===== src/rtl/load_store_unit.sv =====
// Load/store initiator: queues decoded ops, checks address legality, issues one
// pulse-style memory request at a time and returns a tagged, extended completion.
module load_store_unit #(
    parameter int unsigned FIFO_DEPTH   = 2,
    parameter int unsigned ADDR_LIMIT   = 1024,
    parameter bit          STRICT_ALIGN = 1'b1
) (
    input  logic        clock,
    input  logic        reset_n,
    input  logic        flush,
    input  logic        issue_valid,
    output logic        issue_ready,
    input  logic        issue_is_store,
    input  logic [2:0]  issue_funct3,
    input  logic [31:0] issue_base,
    input  logic [11:0] issue_offset,
    input  logic [31:0] issue_store_data,
    input  logic [4:0]  issue_tag,
    output logic        mem_load_request,
    output logic [31:0] mem_load_addr,
    input  logic [31:0] mem_read_data,
    output logic        mem_write_request,
    output logic [31:0] mem_write_addr,
    output logic [31:0] mem_write_data,
    output logic [2:0]  mem_write_type,
    output logic        result_valid,
    output logic [4:0]  result_tag,
    output logic [31:0] result_data,
    output logic        result_error
);

    localparam int unsigned PTR_W = $clog2(FIFO_DEPTH);
    localparam int unsigned CNT_W = $clog2(FIFO_DEPTH + 1);

    typedef struct packed {
        logic        is_store;
        logic [2:0]  funct3;
        logic [31:0] base;
        logic [11:0] offset;
        logic [31:0] store_data;
        logic [4:0]  tag;
    } lsu_op_t;

    typedef enum logic [1:0] {S_IDLE, S_ISSUE, S_WAIT, S_RESP} state_t;

    state_t      state, next_state;
    lsu_op_t     fifo_mem [FIFO_DEPTH];
    lsu_op_t     push_op, head;
    logic [PTR_W-1:0] wr_ptr, rd_ptr;
    logic [CNT_W-1:0] count;
    logic        push, pop;
    logic        cancelled;
    logic [2:0]  cur_funct3;
    logic        cur_is_store;

    logic [31:0] op_addr;
    logic [32:0] op_last;
    logic [2:0]  op_size;
    logic        op_legal, op_range_err, op_misaligned, op_error;
    logic [31:0] load_ext;

    assign issue_ready = (count < CNT_W'(FIFO_DEPTH)) && !flush;
    assign push        = issue_valid && issue_ready;
    assign head        = fifo_mem[rd_ptr];

    always_comb begin
        push_op.is_store   = issue_is_store;
        push_op.funct3     = issue_funct3;
        push_op.base       = issue_base;
        push_op.offset     = issue_offset;
        push_op.store_data = issue_store_data;
        push_op.tag        = issue_tag;
    end

    // Payload storage needs no reset; pointers and count gate its visibility.
    always_ff @(posedge clock) begin
        if (push) begin
            fifo_mem[wr_ptr] <= push_op;
        end
    end

    always_ff @(posedge clock or negedge reset_n) begin
        if (!reset_n) begin
            wr_ptr <= '0;
            rd_ptr <= '0;
            count  <= '0;
        end else if (flush) begin
            wr_ptr <= '0;
            rd_ptr <= '0;
            count  <= '0;
        end else begin
            if (push) wr_ptr <= wr_ptr + PTR_W'(1);
            if (pop)  rd_ptr <= rd_ptr + PTR_W'(1);
            if (push && !pop)      count <= count + CNT_W'(1);
            else if (pop && !push) count <= count - CNT_W'(1);
        end
    end

    // Effective address, size and legality of the op at the FIFO head.
    always_comb begin
        op_addr  = head.base + {{20{head.offset[11]}}, head.offset};
        op_legal = 1'b0;
        op_size  = 3'd1;
        case (head.funct3)
            3'b000: begin op_legal = 1'b1; op_size = 3'd1; end
            3'b001: begin op_legal = 1'b1; op_size = 3'd2; end
            3'b010: begin op_legal = 1'b1; op_size = 3'd4; end
            3'b100: begin op_legal = !head.is_store; op_size = 3'd1; end
            3'b101: begin op_legal = !head.is_store; op_size = 3'd2; end
            default: ;
        endcase
        op_last       = {1'b0, op_addr} + 33'(op_size) - 33'd1;
        op_range_err  = op_last >= 33'(ADDR_LIMIT);
        op_misaligned = STRICT_ALIGN &&
                        ((op_size == 3'd2 && op_addr[0]) ||
                         (op_size == 3'd4 && op_addr[1:0] != 2'b00));
        op_error      = !op_legal || op_range_err || op_misaligned;
    end

    always_comb begin
        load_ext = 32'd0;
        case (cur_funct3)
            3'b000: load_ext = {{24{mem_read_data[7]}}, mem_read_data[7:0]};
            3'b001: load_ext = {{16{mem_read_data[15]}}, mem_read_data[15:0]};
            3'b010: load_ext = mem_read_data;
            3'b100: load_ext = {24'd0, mem_read_data[7:0]};
            3'b101: load_ext = {16'd0, mem_read_data[15:0]};
            default: ;
        endcase
    end

    always_ff @(posedge clock or negedge reset_n) begin
        if (!reset_n) state <= S_IDLE;
        else          state <= next_state;
    end

    always_comb begin
        next_state = state;
        pop        = 1'b0;
        case (state)
            S_IDLE: begin
                if (count != '0 && !flush) begin
                    pop        = 1'b1;
                    next_state = op_error ? S_RESP : S_ISSUE;
                end
            end
            S_ISSUE: next_state = S_WAIT;
            S_WAIT:  next_state = (cancelled || flush) ? S_IDLE : S_RESP;
            S_RESP:  next_state = S_IDLE;
            default: next_state = S_IDLE;
        endcase
    end

    // Flushed in-flight ops still finish their access but lose their completion.
    always_ff @(posedge clock or negedge reset_n) begin
        if (!reset_n) begin
            cancelled <= 1'b0;
        end else if (state == S_IDLE) begin
            cancelled <= 1'b0;
        end else if (flush && (state == S_ISSUE || state == S_WAIT)) begin
            cancelled <= 1'b1;
        end
    end

    always_ff @(posedge clock or negedge reset_n) begin
        if (!reset_n) begin
            mem_load_request  <= 1'b0;
            mem_load_addr     <= 32'd0;
            mem_write_request <= 1'b0;
            mem_write_addr    <= 32'd0;
            mem_write_data    <= 32'd0;
            mem_write_type    <= 3'd0;
            result_valid      <= 1'b0;
            result_tag        <= 5'd0;
            result_data       <= 32'd0;
            result_error      <= 1'b0;
            cur_funct3        <= 3'd0;
            cur_is_store      <= 1'b0;
        end else begin
            mem_load_request  <= pop && !op_error && !head.is_store;
            mem_write_request <= pop && !op_error && head.is_store;
            result_valid      <= (next_state == S_RESP);
            if (pop && !op_error) begin
                if (head.is_store) begin
                    mem_write_addr <= op_addr;
                    mem_write_data <= head.store_data;
                    mem_write_type <= head.funct3;
                end else begin
                    mem_load_addr  <= op_addr;
                end
            end
            if (pop) begin
                result_tag   <= head.tag;
                result_error <= op_error;
                result_data  <= 32'd0;
                cur_funct3   <= head.funct3;
                cur_is_store <= head.is_store;
            end
            if (state == S_WAIT && !cur_is_store) begin
                result_data <= load_ext;
            end
        end
    end

endmodule


===== config.mk =====
export PLATFORM = ihp-sg13g2
export DESIGN_NAME = load_store_unit
export DESIGN_NICKNAME = d
export VERILOG_FILES = /design/src/rtl/load_store_unit.sv
export SDC_FILE = /design/constraint.sdc
export NUM_CORES = 1
export LEC_CHECK = 0
export BUFFER_PORTS_ARGS = -buffer_cell sg13g2_buf_2
export CAP_MARGIN = 10
export CORE_MARGIN = 25
export CORE_UTILIZATION = 30
export DETAILED_ROUTE_END_ITERATION = 12
export GPL_TIMING_DRIVEN = 0
export PLACE_DENSITY_LB_ADDON = 0.05
export SLEW_MARGIN = 10
export SYNTH_ARGS = -nofsm -noshare
export SYNTH_HDL_FRONTEND = slang
export SYNTH_SLANG_ARGS = --single-unit

===== constraint.sdc =====
create_clock -name clock -period 2.8 [get_ports clock]
set_input_delay 0.14 -clock clock [delete_from_list [all_inputs] [get_ports clock]]
set_output_delay 0.14 -clock clock [all_outputs]
set_load 0.005 [all_outputs]

**Yosys cells after proc, flatten, opt, wreduce, memory -nomap -nowiden**

Memories as Yosys holds them, arrays and structs flattened.
Cells that the tools add are included.

- Memories kept: 1
- Bits in writable memories: 170
- Register bits after elaboration: 151
- Word-level logic and storage cells: 103

Memories:

| memory | depth | bits a word | read ports | clocked after memory_dff | write ports | line | source |
|---|---|---|---|---|---|---|---|
| fifo_mem | 2 | 85 | 1 | 0 | 1 | 47 | `lsu_op_t fifo_mem [FIFO_DEPTH];` |

- Bitwise operators: 1
- Add/subtract/negate cells: 7
- Equal/unequal tests: 14
- Reduce and logical (&&, ||, !) cells: 39
- Order comparisons: 2
- Multiplexer cells: 22

Operator list:

| kind | count |
|---|---|
| case mux 32 bit (5 select lines) | 1 |
| 2-to-1 mux 32 bit | 2 |
| adder 32 x 3 -> 33 bit | 1 |
| greater-or-equal comparator 33 x 11 -> 1 bit, second input constant | 1 |
| subtractor 33 x 1 -> 33 bit, second input constant | 1 |
| adder 32 bit | 1 |
| == test 3 bit, second input constant | 5 |
| logical AND 1 bit | 12 |
| 2-to-1 mux 2 bit | 6 |
| nonzero test 2 bit | 6 |
| 2-to-1 mux 1 bit | 10 |
| == test 3 x 2 -> 1 bit, second input constant | 3 |
| case mux 2 bit (4 select lines) | 1 |
| logical NOT 1 bit | 7 |
| == test 2 bit, second input constant | 3 |
| == test 3 x 1 -> 1 bit, second input constant | 2 |
| logical NOT 3 bit | 2 |
| case mux 3 bit (2 select lines) | 1 |
| logical OR 1 bit | 5 |
| AND reduction 2 bit | 2 |
| OR reduction 2 bit | 2 |
| nonzero test 3 bit | 1 |
| OR reduction 3 bit | 1 |
| adder 1 bit, second input constant | 2 |
| other kinds (7) | 7 |

**Longest topological paths before layout**

Gate-level depths: netlist of the first run.
An unclocked memory read counts as a cell.

- Depth in word-level cells: 13
- Gate-level depth with buffers: 26
- Mapped depth without buffers: 14

**Worst setup path before layout of the first run**

Ideal clock, no wire load.

- Kind: reg-to-reg
- Start point: reg rd_ptr
- End point: reg mem_write_addr[7]
- Cell stages (with the launch flop): 26
- Slack: -231 ps
- Period minus slack after synthesis: 3031 ps
- Data arrival time: 2913 ps
- Required time: 2682 ps
- Buffers on the path: 11
- Setup time: 118 ps
- Cell sequence: dfrbpq_1 buf_8 buf_8 buf_8 buf_8 buf_2 mux2_1 buf_1 nor2b_1 a22oi_1 o21ai_1 and4_1 and4_1 and4_1 buf_1 nand2_1 nor4_1 xnor2_1 nor4_1 and4_1 buf_2 nand4_1 buf_4 buf_16 buf_16 mux2_1

- Cells in the longest elaborated chain, start to end: 12
- Elaborated cells on any way between the ends: 28
- Classes of those cells: add/sub (3); order compare (1); eq/ne (6); mux (2); reduce/logical (15); memory (1)

Ends and longest elaborated chain:

| item | line | source |
|---|---|---|
| start: declaration | 49 | `logic [PTR_W-1:0] wr_ptr, rd_ptr;` |
| start signal: assignment | 93 | `if (pop) rd_ptr <= rd_ptr + PTR_W'(1);` |
| memory (2 x 85 bit) * | -- |  |
| branches (longest 11 deep; another with adder 32 x 3 -> 33 bit) | -- |  |
| end signal: assignment | 185 | `mem_write_addr <= op_addr;` |
| end: declaration | 23 | `output logic [31:0] mem_write_addr,` |

Every way passes the cells marked *.
A chain may end at the register's enable or synchronous reset.

**Worst setup path after layout of the first run**

- Start point: reg rd_ptr
- End point: reg mem_write_data[5]

- Cells in the longest elaborated chain, start to end: 12
- Elaborated cells on any way between the ends: 28
- Classes of those cells: add/sub (3); order compare (1); eq/ne (6); mux (2); reduce/logical (15); memory (1)

Ends and longest elaborated chain:

| item | line | source |
|---|---|---|
| memory (2 x 85 bit) * | -- |  |
| branches (longest 11 deep; another with adder 32 x 3 -> 33 bit) | -- |  |
| end signal: assignment | 186 | `mem_write_data <= head.store_data;` |
| end: declaration | 24 | `output logic [31:0] mem_write_data,` |

Marks and branches as above.

==> run metrics, run 1 <==
final routed DRC violation total=0; largest family of logic cells by synthesized area=multiplexers; Nets=2506; Vias=13755; f_max=287 MHz; pwr/cell area=527 nW/um^2; Metal3 routed WL=39300 um; final hold slack=48.8 ps; max_slew headroom=83.0%; initial antenna violation count=0; Yosys warnings=1; period utilisation layout=125%; total CTS buffers=50; Final Non-Filler Cells=2392; Die Span X=373 um; vias in the first global route=14792; CTS tree=built; # rows=85; complex-gate fraction of the synthesized area=8.09%; failing checks=negative setup slack; synth top area cells=dfrbpq_1, mux2_1, buf_1, and2_1, a21oi_1; first-pass GRT wire length=119000 um; Worst Path Arrival=3660 ps; synth unique cells=37; Max Cap Violations=0; Worst-path clk slew=30 ps; dominant cell type by area after synthesis=dfrbpq_1; Core ar.=103000 um^2; vias per cell=5.75; RSZ-0062 raised after global routing=yes; Post-synth top cells=dfrbpq_1, mux2_1, buf_1; die area=139000 um^2; Final setup viols=104; Post-Syn Area=31300 um^2; Final ANT Viol Nets=0; hold_sp=issue_base[22]; DP HPWL=65500 um; Core Util, Final=40.5%; Seq/Total Area, Yosys=50.3%; Clock H-tree levels=3; top cell type's share of synthesized area=50.3%; Final Slew Violations=0; RR Startpoint=rd_ptr; crit-path max FO=8; # IOs=262; Final Wtd Congestion=0.541; initial core utilization=30.2%; post-route setup slack=-688 ps; Req. time, crit path=2970 ps; Synth Register Bits=321; Tightest Pin Transition=425 ps; simple-gate share of the synthesized area=14.3%; Sum Neg Setup Slack=-65470 ps; CP Launch Point=rd_ptr; Period minus WS final=3490 ps; status=complete, but fails checks; share of cells above drive strength 1=21.6%; mean area per synthesized cell=19.1 um^2; gr ovfl total=0; crit path launch type=register; clk_skew=10.2 ps; area delta synth->final=33.9%; clock root buffer=buf_16; CP endpoint kind=register; Tapcells=0; Tot Pwr=22.1 mW; max-fanout violation count=0; multiplexer share of the synthesized area=17.9%; drt total wl=82800 um; Gate Count Post-Synth=1638; drt first-iter violations=574; Skew-Pair Late Insertion Delay=290 ps; DP Cell Count=2158; Crit path largest cell delay=210 ps; Chip Height=373 um; Worst Path Class, Setup=reg -> reg; largest net degree at the start of global routing=9; PortBufs=259; final hold vios=0; DRT Pass-1 Iters=4; Num Clock Sinks=321; Bufs on Longest Clock Path=3; total track usage=7.66%; P_leak=4150 nW; most common cell in the netlist=dfrbpq_1; DRT Metal2 WL=42400 um; xor/xnor share of the synthesized area=3.11%; WL Metal4=1100 um; worst vdd ir=13.2 mV; most used cell, CP=buf_16; critical path's slowest cell=and4_2; Worst Hold Class=in -> reg; wire per inst=34.6 um; # diodes=0; Post-synth top flop=dfrbpq_1
flip-flops by register name, summed over array words and instances (netlist names), 3 cells and up:
signal	cells
fifo_mem	170
mem_load_addr	32
mem_write_addr	32
mem_write_data	32
result_data	32
result_tag	5
cur_funct3	3
mem_write_type	3
worst max-delay path, delay by kind of cell (launching register included):
kind | cells | cell delay [ps]
buffers and inverters | 15 | 1340
and+or+nand+nor | 7 | 1030
AOI/OAI and AO/OA | 5 | 530
DFF | 1 | 180
xor gates and xnor gates | 1 | 160
muxes | 1 | 130
per-stage QoR:
| step | setup slack [ps] | instance area, um^2 |
|---|---|---|
| finish | -688 | 41900 |
| global route | -942 | 41900 |
| CTS | -771 | 41000 |
| detailed placement | -2560 | 35700 |
| global placement | -957 | 35000 |
| floorplan | -57.3 | 32700 |
metal layers:
layer | part of all wire (%) | GRT usage (%) | vias up
Metal5 | 0.021 | 0 | -
Metal4 | 1.3 | 0.140 | 3
Metal3 | 47 | 13.1 | 134
Metal2 | 51 | 17.8 | 6320
Metal1 | - | - | 7298
layout make-up:
class,count,area (um^2)
inverters,26,160
clock buffers,58,2630
multi-input cells,1097,13800
fillers,6370,61600
tie cells,170,1230
clock inverters,1,5.44
flip-flops and latches,321,15700
plain buffers,183,2090
repair buffers,536,6240
cells in the final DEF (no fill, tap or decap), types with 29 or more instances in the layout:
cell / count
o21ai_1: 68
xnor2_1: 40
buf_2: 315
buf_1: 242
nand2_1: 50
dlygate4sd3_1: 79
nor2_1: 77
buf_8: 33
a22oi_1: 34
tiehi: 170
dfrbpq_1: 320
and2_1: 87
a21o_1: 29
buf_16: 88
a21oi_1: 73
nand3_1: 65
mux2_1: 301
where the power goes:
part | internal [mW] | total (mW) | switching, mW
combinational | 4.40 | 9.23 | 4.83
clock | 3.01 | 4.53 | 1.52
sequential | 7.90 | 8.33 | 0.425
total | 15.3 | 22.1 | 6.77
final timing paths:
| kind | endpoint | slack [ps] | depth (start not counted) |
|---|---|---|---|
| worst max-delay path | mem_write_data[5] | -690 | 29 |
| min in group asynchronous | mem_write_data[28] | 340 | 2 |
| max in group asynchronous | mem_load_addr[23] | 1460 | 6 |
| worst min-delay path | fifo_mem[0][71] | 50 | 2 |
| worst min register to register | mem_write_addr[15] | 270 | 1 |
| worst max register to register | mem_write_data[5] | -690 | 29 |
logic make-up (layout without fill, tap and decap cells):
kind of cell           Yosys count  count (layout)
AND/OR/NAND/NOR                479             479
flip-flops                     321             321
multiplexers                   308             308
AO/OA/AOI/OAI                  243             243
buffers and inverters          219             804
XOR/XNOR                        67              67
other                            1             170
timing repair:
action / in CTS / in global routing
pin swaps: 27 / 43
gates resized for setup: 152 / 50
endpoints found under the hold margin: 69 / 46
setup endpoints to repair: 112 / 104
setup buffers: 81 / 36
hold buffers: 45 / 34
Note: power is estimated with default switching activity, not from simulation.
==> run 2: changes to the inputs <==
--- a/config.mk
+++ b/config.mk
@@ -11,7 +11,7 @@
 export CORE_UTILIZATION = 30
 export DETAILED_ROUTE_END_ITERATION = 12
 export GPL_TIMING_DRIVEN = 0
-export PLACE_DENSITY_LB_ADDON = 0.05
+export MAX_ROUTING_LAYER = Metal4
 export SLEW_MARGIN = 10
 export SYNTH_ARGS = -nofsm -noshare
 export SYNTH_HDL_FRONTEND = slang
==> run metrics, run 2 (synthesized netlist as in run 1, its figures left out) <==
drt total wl=79400 um (was 82800 um); Final Non-Filler Cells=2361 (was 2392); most used cell, CP=buf_16 (unchanged); # rows=85 (unchanged); commonest non-fill, non-tap cell in the layout=dfrbpq_1 (unchanged); failing checks=negative setup slack (unchanged); DP Cell Count=2159 (was 2158); PortBufs=259 (unchanged); Sum Neg Setup Slack=-69060 ps (was -65470 ps); area delta synth->final=31.6% (was 33.9%); wire per inst=33.6 um (was 34.6 um); post-route setup slack=-765 ps (was -688 ps); hold_sp=issue_store_data[0] (was issue_base[22]); Num Clock Sinks=321 (unchanged); Tapcells=0 (unchanged); pwr/cell area=535 nW/um^2 (was 527 nW/um^2); Worst R2R Setup Slack=-760 ps (was -690 ps); Worst Path Class, Setup=reg -> reg (unchanged); clk_skew=9.24 ps (was 10.2 ps); CTS tree=built (unchanged); Hold Path End=fifo_mem[0][5] (was fifo_mem[0][71]); R2R cell count=29 (unchanged); worst vdd ir=18.7 mV (was 13.2 mV); gr ovfl total=0 (unchanged); crit-path max FO=8 (unchanged); # diodes=0 (unchanged); Tightest Pin Transition=451 ps (was 425 ps); Core ar.=103000 um^2 (unchanged); Final Slew Violations=0 (unchanged); vias per cell=6.01 (was 5.75); period utilisation layout=127% (was 125%); Bufs on Longest Clock Path=3 (unchanged); Final ANT Viol Nets=0 (unchanged); # fillers=6179 (was 6370); Period minus WS final=3560 ps (was 3490 ps); critical path's slowest cell=and4_2 (unchanged); Nets=2475 (was 2506); first-pass GRT wire length=115000 um (was 119000 um); Worst-path clk slew=30 ps (about the same); Clock H-tree levels=3 (unchanged); CP endpoint kind=register (unchanged); max-fanout violation count=0 (unchanged); total CTS buffers=50 (unchanged); total track usage=10.0% (was 7.66%); Req. time, crit path=2960 ps (was 2970 ps); final routed DRC violation total=0 (unchanged); DP HPWL=62100 um (was 65500 um); Most flops, register=fifo_mem (unchanged); FF/Latch Area=15700 um^2 (unchanged); most frequent cells in the layout=dfrbpq_1, buf_2, mux2_1 (unchanged); RSZ-0062 raised after global routing=yes (unchanged); Final setup viols=104 (unchanged); # IOs=262 (unchanged); RR Startpoint=rd_ptr (unchanged); status=complete, but fails checks (unchanged); Skew-Pair Late Insertion Delay=290 ps (about the same); Final Wtd Congestion=0.737 (was 0.541); Largest register FFs=170 (unchanged); Crit path largest cell delay=230 ps (was 210 ps); crit path launch type=register (unchanged); Worst Hold Class=in -> reg (unchanged); Worst Path Arrival=3730 ps (was 3660 ps); initial antenna violation count=0 (unchanged); final hold vios=0 (unchanged); initial core utilization=30.2% (unchanged); clock root buffer=buf_16 (unchanged); Vias=14198 (was 13755); Chip Height=373 um (unchanged); area of the multi-input gates=13800 um^2 (about the same); drt first-iter violations=944 (was 574); f_max=281 MHz (was 287 MHz); DRT Pass-1 Iters=5 (was 4); Max Cap Violations=0 (unchanged); Die Span X=373 um (unchanged); worst reg2reg path endpoint=mem_write_data[16] (was mem_write_data[5]); vias in the first global route=14590 (was 14792); P_leak=4230 nW (was 4150 nW); share of cells above drive strength 1=22.0% (was 21.6%); largest net degree at the start of global routing=9 (unchanged); max_slew headroom=82.0% (was 83.0%); die area=139000 um^2 (unchanged); hold path cells=2 (unchanged)
## run 2: cell count changes in the layout (fill, tap and decap cells not counted), moves of 4 or more
cell	delta
dlygate4sd3_1	-40
buf_16	-7
nor3_1	-4
mux2_1	+4
buf_1	+10
buf_8	+6
nor3_2	+4
mux2_2	-4
## run 2: routing by layer
| layer | share of wire, % | routed length [um] | track usage (%) |
|---|---|---|---|
| Metal2 | 48 | 38200 | 16.2 |
| Metal3 | 50 | 39400 | 13.0 |
| Metal4 | 2.3 | 1860 | 0.0884 |
| Metal5 | 0 | 0 | - |
## run 2: timing repair
item,in CTS,in global routing
hold buffers,31,8
setup buffers,81,35
resized for setup,136,60
endpoints found under the setup margin,111,104
cloned,0,0
pin swaps,44,35
hold endpoints to repair,51,8
## run 2: how the worst max path moves through the flow
stage,start,to,cells past startpoint
floorplan,rd_ptr,mem_write_addr[7],24
global placement,rd_ptr,mem_write_addr[9],21
detailed placement,rd_ptr,mem_write_addr[3],31
CTS,rd_ptr,mem_write_addr[5],28
global route,rd_ptr,mem_write_addr[9],29
finish,rd_ptr,mem_write_data[16],29
## run 2: cell type report
type	count	share of cell area, %
flip-flops and latches	321	38.2
inverters	26	0.375
multi-input cells	1097	33.6
repair buffers	504	13.4
plain buffers	184	5.05
tie cells	170	3.00
clock inverters	1	0.0132
clock buffers	58	6.39
## run 2: critical path, delay by kind of cell (launching register included)
| family | cells | cell delay (ps) |
|---|---|---|
| muxes | 2 | 300 |
| buffers and inverters | 16 | 1470 |
| DFF | 1 | 210 |
| and+or+nand+nor | 8 | 1130 |
| AOI/OAI and AO/OA | 3 | 310 |
## run 2: metrics by stage
stage | hold slack, ps | setup slack [ps] | instance area (um^2) | util [%] | total power, mW
after global placement | 263 | -803 | 35000 | 33.9 | 16.0
after CTS | 0.883 | -745 | 40300 | 39.0 | 21.7
final | 56.5 | -765 | 41200 | 39.8 | 22.0
after floorplan | 237 | -57.3 | 32700 | - | 14.1
after global routing | 0.543 | -976 | 41200 | 39.8 | 23.1
after detailed placement | 264 | -2570 | 35700 | 34.5 | 16.3
## run 2: power by group
group          switching [mW]  internal [mW]  total, mW
clock                    1.47           3.01       4.49
combinational            4.80           4.38       9.18
sequential              0.457           7.90       8.36
total                    6.73           15.3       22.0
==> run 3: changes to the inputs <==
--- a/config.mk
+++ b/config.mk
@@ -8,7 +8,7 @@
 export BUFFER_PORTS_ARGS = -buffer_cell sg13g2_buf_2
 export CAP_MARGIN = 10
 export CORE_MARGIN = 25
-export CORE_UTILIZATION = 30
+export CORE_UTILIZATION = 40
 export DETAILED_ROUTE_END_ITERATION = 12
 export GPL_TIMING_DRIVEN = 0
 export MAX_ROUTING_LAYER = Metal4
==> run metrics, run 3 (synthesized netlist as in run 1, its figures left out) <==
status=complete, but fails checks (unchanged); failing checks=negative setup slack (unchanged); clock root buffer=buf_16 (unchanged); Worst R2R Setup Slack=-710 ps (was -760 ps); Psw=6.54 mW (was 6.73 mW); most frequent cells in the layout=dfrbpq_1, buf_2, mux2_1 (unchanged); Max Cap Violations=0 (unchanged); RSZ-0062 raised after global routing=yes (unchanged); die area=109000 um^2 (was 139000 um^2); Vias=13989 (was 14198); critical path's slowest cell=and4_1 (was and4_2); crit path launch type=register (unchanged); wire per inst=32.5 um (was 33.6 um); initial antenna violation count=0 (unchanged); pwr/cell area=529 nW/um^2 (was 535 nW/um^2); Worst-path clk slew=30 ps (about the same); clk_skew=16.9 ps (was 9.24 ps); crit-path max FO=8 (unchanged); Final setup viols=104 (unchanged); CP endpoint kind=register (unchanged); DRT Metal2 WL=41200 um (was 38200 um); first-pass GRT wire length=110000 um (was 115000 um); Post-DP Area=35700 um^2 (unchanged); Crit path largest cell delay=220 ps (was 230 ps); Nets=2454 (was 2475); worst vdd ir=8.85 mV (was 18.7 mV); Tapcells=0 (unchanged); Req. time, crit path=2960 ps (about the same); period utilisation layout=125% (was 127%); drt first-iter violations=630 (was 944); Worst Path Arrival=3660 ps (was 3730 ps); Skew-Pair Late Insertion Delay=290 ps (about the same); Tightest Pin Transition=385 ps (was 451 ps); commonest non-fill, non-tap cell in the layout=dfrbpq_1 (unchanged); CTS tree=built (unchanged); WL Metal4=2360 um (was 1860 um); final hold slack=61.1 ps (was 56.5 ps); net switching fraction of the power=30.1% (was 30.6%); final routed DRC violation total=0 (unchanged); P_leak=2570 nW (was 4230 nW); Final Wtd Congestion=0.715 (was 0.737); DP HPWL=59500 um (was 62100 um); drt total wl=76100 um (was 79400 um); # diodes=0 (unchanged); Num Clock Sinks=321 (unchanged); Chip Height=330 um (was 373 um); f_max=285 MHz (was 281 MHz); internal power=15.2 mW (was 15.3 mW); Largest register FFs=170 (unchanged); # fillers=4126 (was 6179); Period minus WS final=3510 ps (was 3560 ps); Most flops, register=fifo_mem (unchanged); Core ar.=77000 um^2 (was 103000 um^2); Worst Hold Class=in -> reg (unchanged); # rows=73 (was 85); area delta synth->final=31.3% (was 31.6%); initial core utilization=40.7% (was 30.2%); vias in the first global route=14513 (was 14590); max_slew headroom=84.7% (was 82.0%); share of cells above drive strength 1=21.8% (was 22.0%); Sum Neg Setup Slack=-66550 ps (was -69060 ps); total track usage=12.3% (was 10.0%); Final ANT Viol Nets=0 (unchanged); fin area=41100 um^2 (was 41200 um^2); max-fanout violation count=0 (unchanged); PortBufs=259 (unchanged); Worst Path Class, Setup=reg -> reg (unchanged); vias per cell=5.98 (was 6.01); Logic pwr share=41.2% (was 41.7%); Clock H-tree levels=3 (unchanged); Metal3 routed WL=32600 um (was 39400 um); largest net degree at the start of global routing=9 (unchanged); Bufs on Longest Clock Path=3 (unchanged); DRT Pass-1 Iters=5 (unchanged); # IOs=262 (unchanged); most used cell, CP=buf_16 (unchanged); final hold vios=0 (unchanged); Final Slew Violations=0 (unchanged); post-route setup slack=-706 ps (was -765 ps); gr ovfl total=0 (unchanged); Die Span X=330 um (was 373 um); clock network fraction of design power=20.4% (about the same); Sequential Power Share=38.4% (was 38.0%); Tot Pwr=21.7 mW (was 22.0 mW); total CTS buffers=50 (unchanged)
-- run 3: changes by cell type in the layout (fill, tap and decap cells not counted), sizes merged --
cell / delta
buf: -16
dlygate4sd3: -5
-- run 3: path summary, 6_finish.rpt --
check,startpoint,endpoint,cells after the start
min in group asynchronous,reset_n,mem_write_data[7],3
worst min-delay path,issue_store_data[31],fifo_mem[1][36],2
worst max register to register,rd_ptr,mem_write_addr[9],28
worst max-delay path,rd_ptr,mem_write_addr[9],28
max in group asynchronous,reset_n,result_data[0],6
worst min register to register,mem_write_addr[29],mem_write_addr[29],1
-- run 3: final cells by class --
type / count / area (um^2) / share of cell area (%)
tie: 170 / 1230 / 3.00
clock inverter: 1 / 5.44 / 0.0132
buffer: 186 / 2210 / 5.39
inverter: 26 / 160 / 0.389
timing repair buffer: 481 / 5300 / 12.9
sequential: 321 / 15700 / 38.3
clock buffer: 58 / 2630 / 6.40
multi-input combinational: 1097 / 13800 / 33.6
-- run 3: power groups by stage --
stage / sequential (mW) / combinational (mW) / clock, mW
floorplan: 8.25 / 5.86 / 0
global placement: 8.35 / 7.55 / 0
detailed placement: 8.39 / 7.87 / 0
CTS: 8.35 / 8.69 / 4.47
global route: 8.46 / 9.75 / 4.64
finish: 8.35 / 8.94 / 4.43
-- run 3: repair_timing --
item,4_1_cts,5_1_grt
setup buffers,81,23
endpoints found under the setup margin,111,104
gates cloned,0,0
hold endpoints to repair,7,40
gates resized for setup,147,36
pin swaps,42,26
hold buffers,5,29
-- run 3: metal layers --
layer | GRT usage, % | up-vias | share of wire, %
Metal2 | 22.3 | 6438 | 54
Metal1 | - | 7207 | -
Metal5 | - | - | 0
Metal3 | 13.8 | 344 | 43
Metal4 | 0.366 | 0 | 3.1
-- run 3: metrics by stage --
stage                     worst slack, ps  std cells  utilization [%]
after floorplan                     -57.3       1807                -
after global placement               -753       2066             45.5
after detailed placement            -2280       2159             46.4
after CTS                            -680       2294             52.2
after global routing                 -895       2340             53.4
final                                -706       2340             53.4
-- run 3: critical path, delay by kind of cell, from the launching register on --
family                 cells  cell delay, ps
AOI/OAI and AO/OA          2             240
buffers and inverters     15            1230
DFF                        1             180
muxes                      2             340
and+or+nand+nor            9            1350
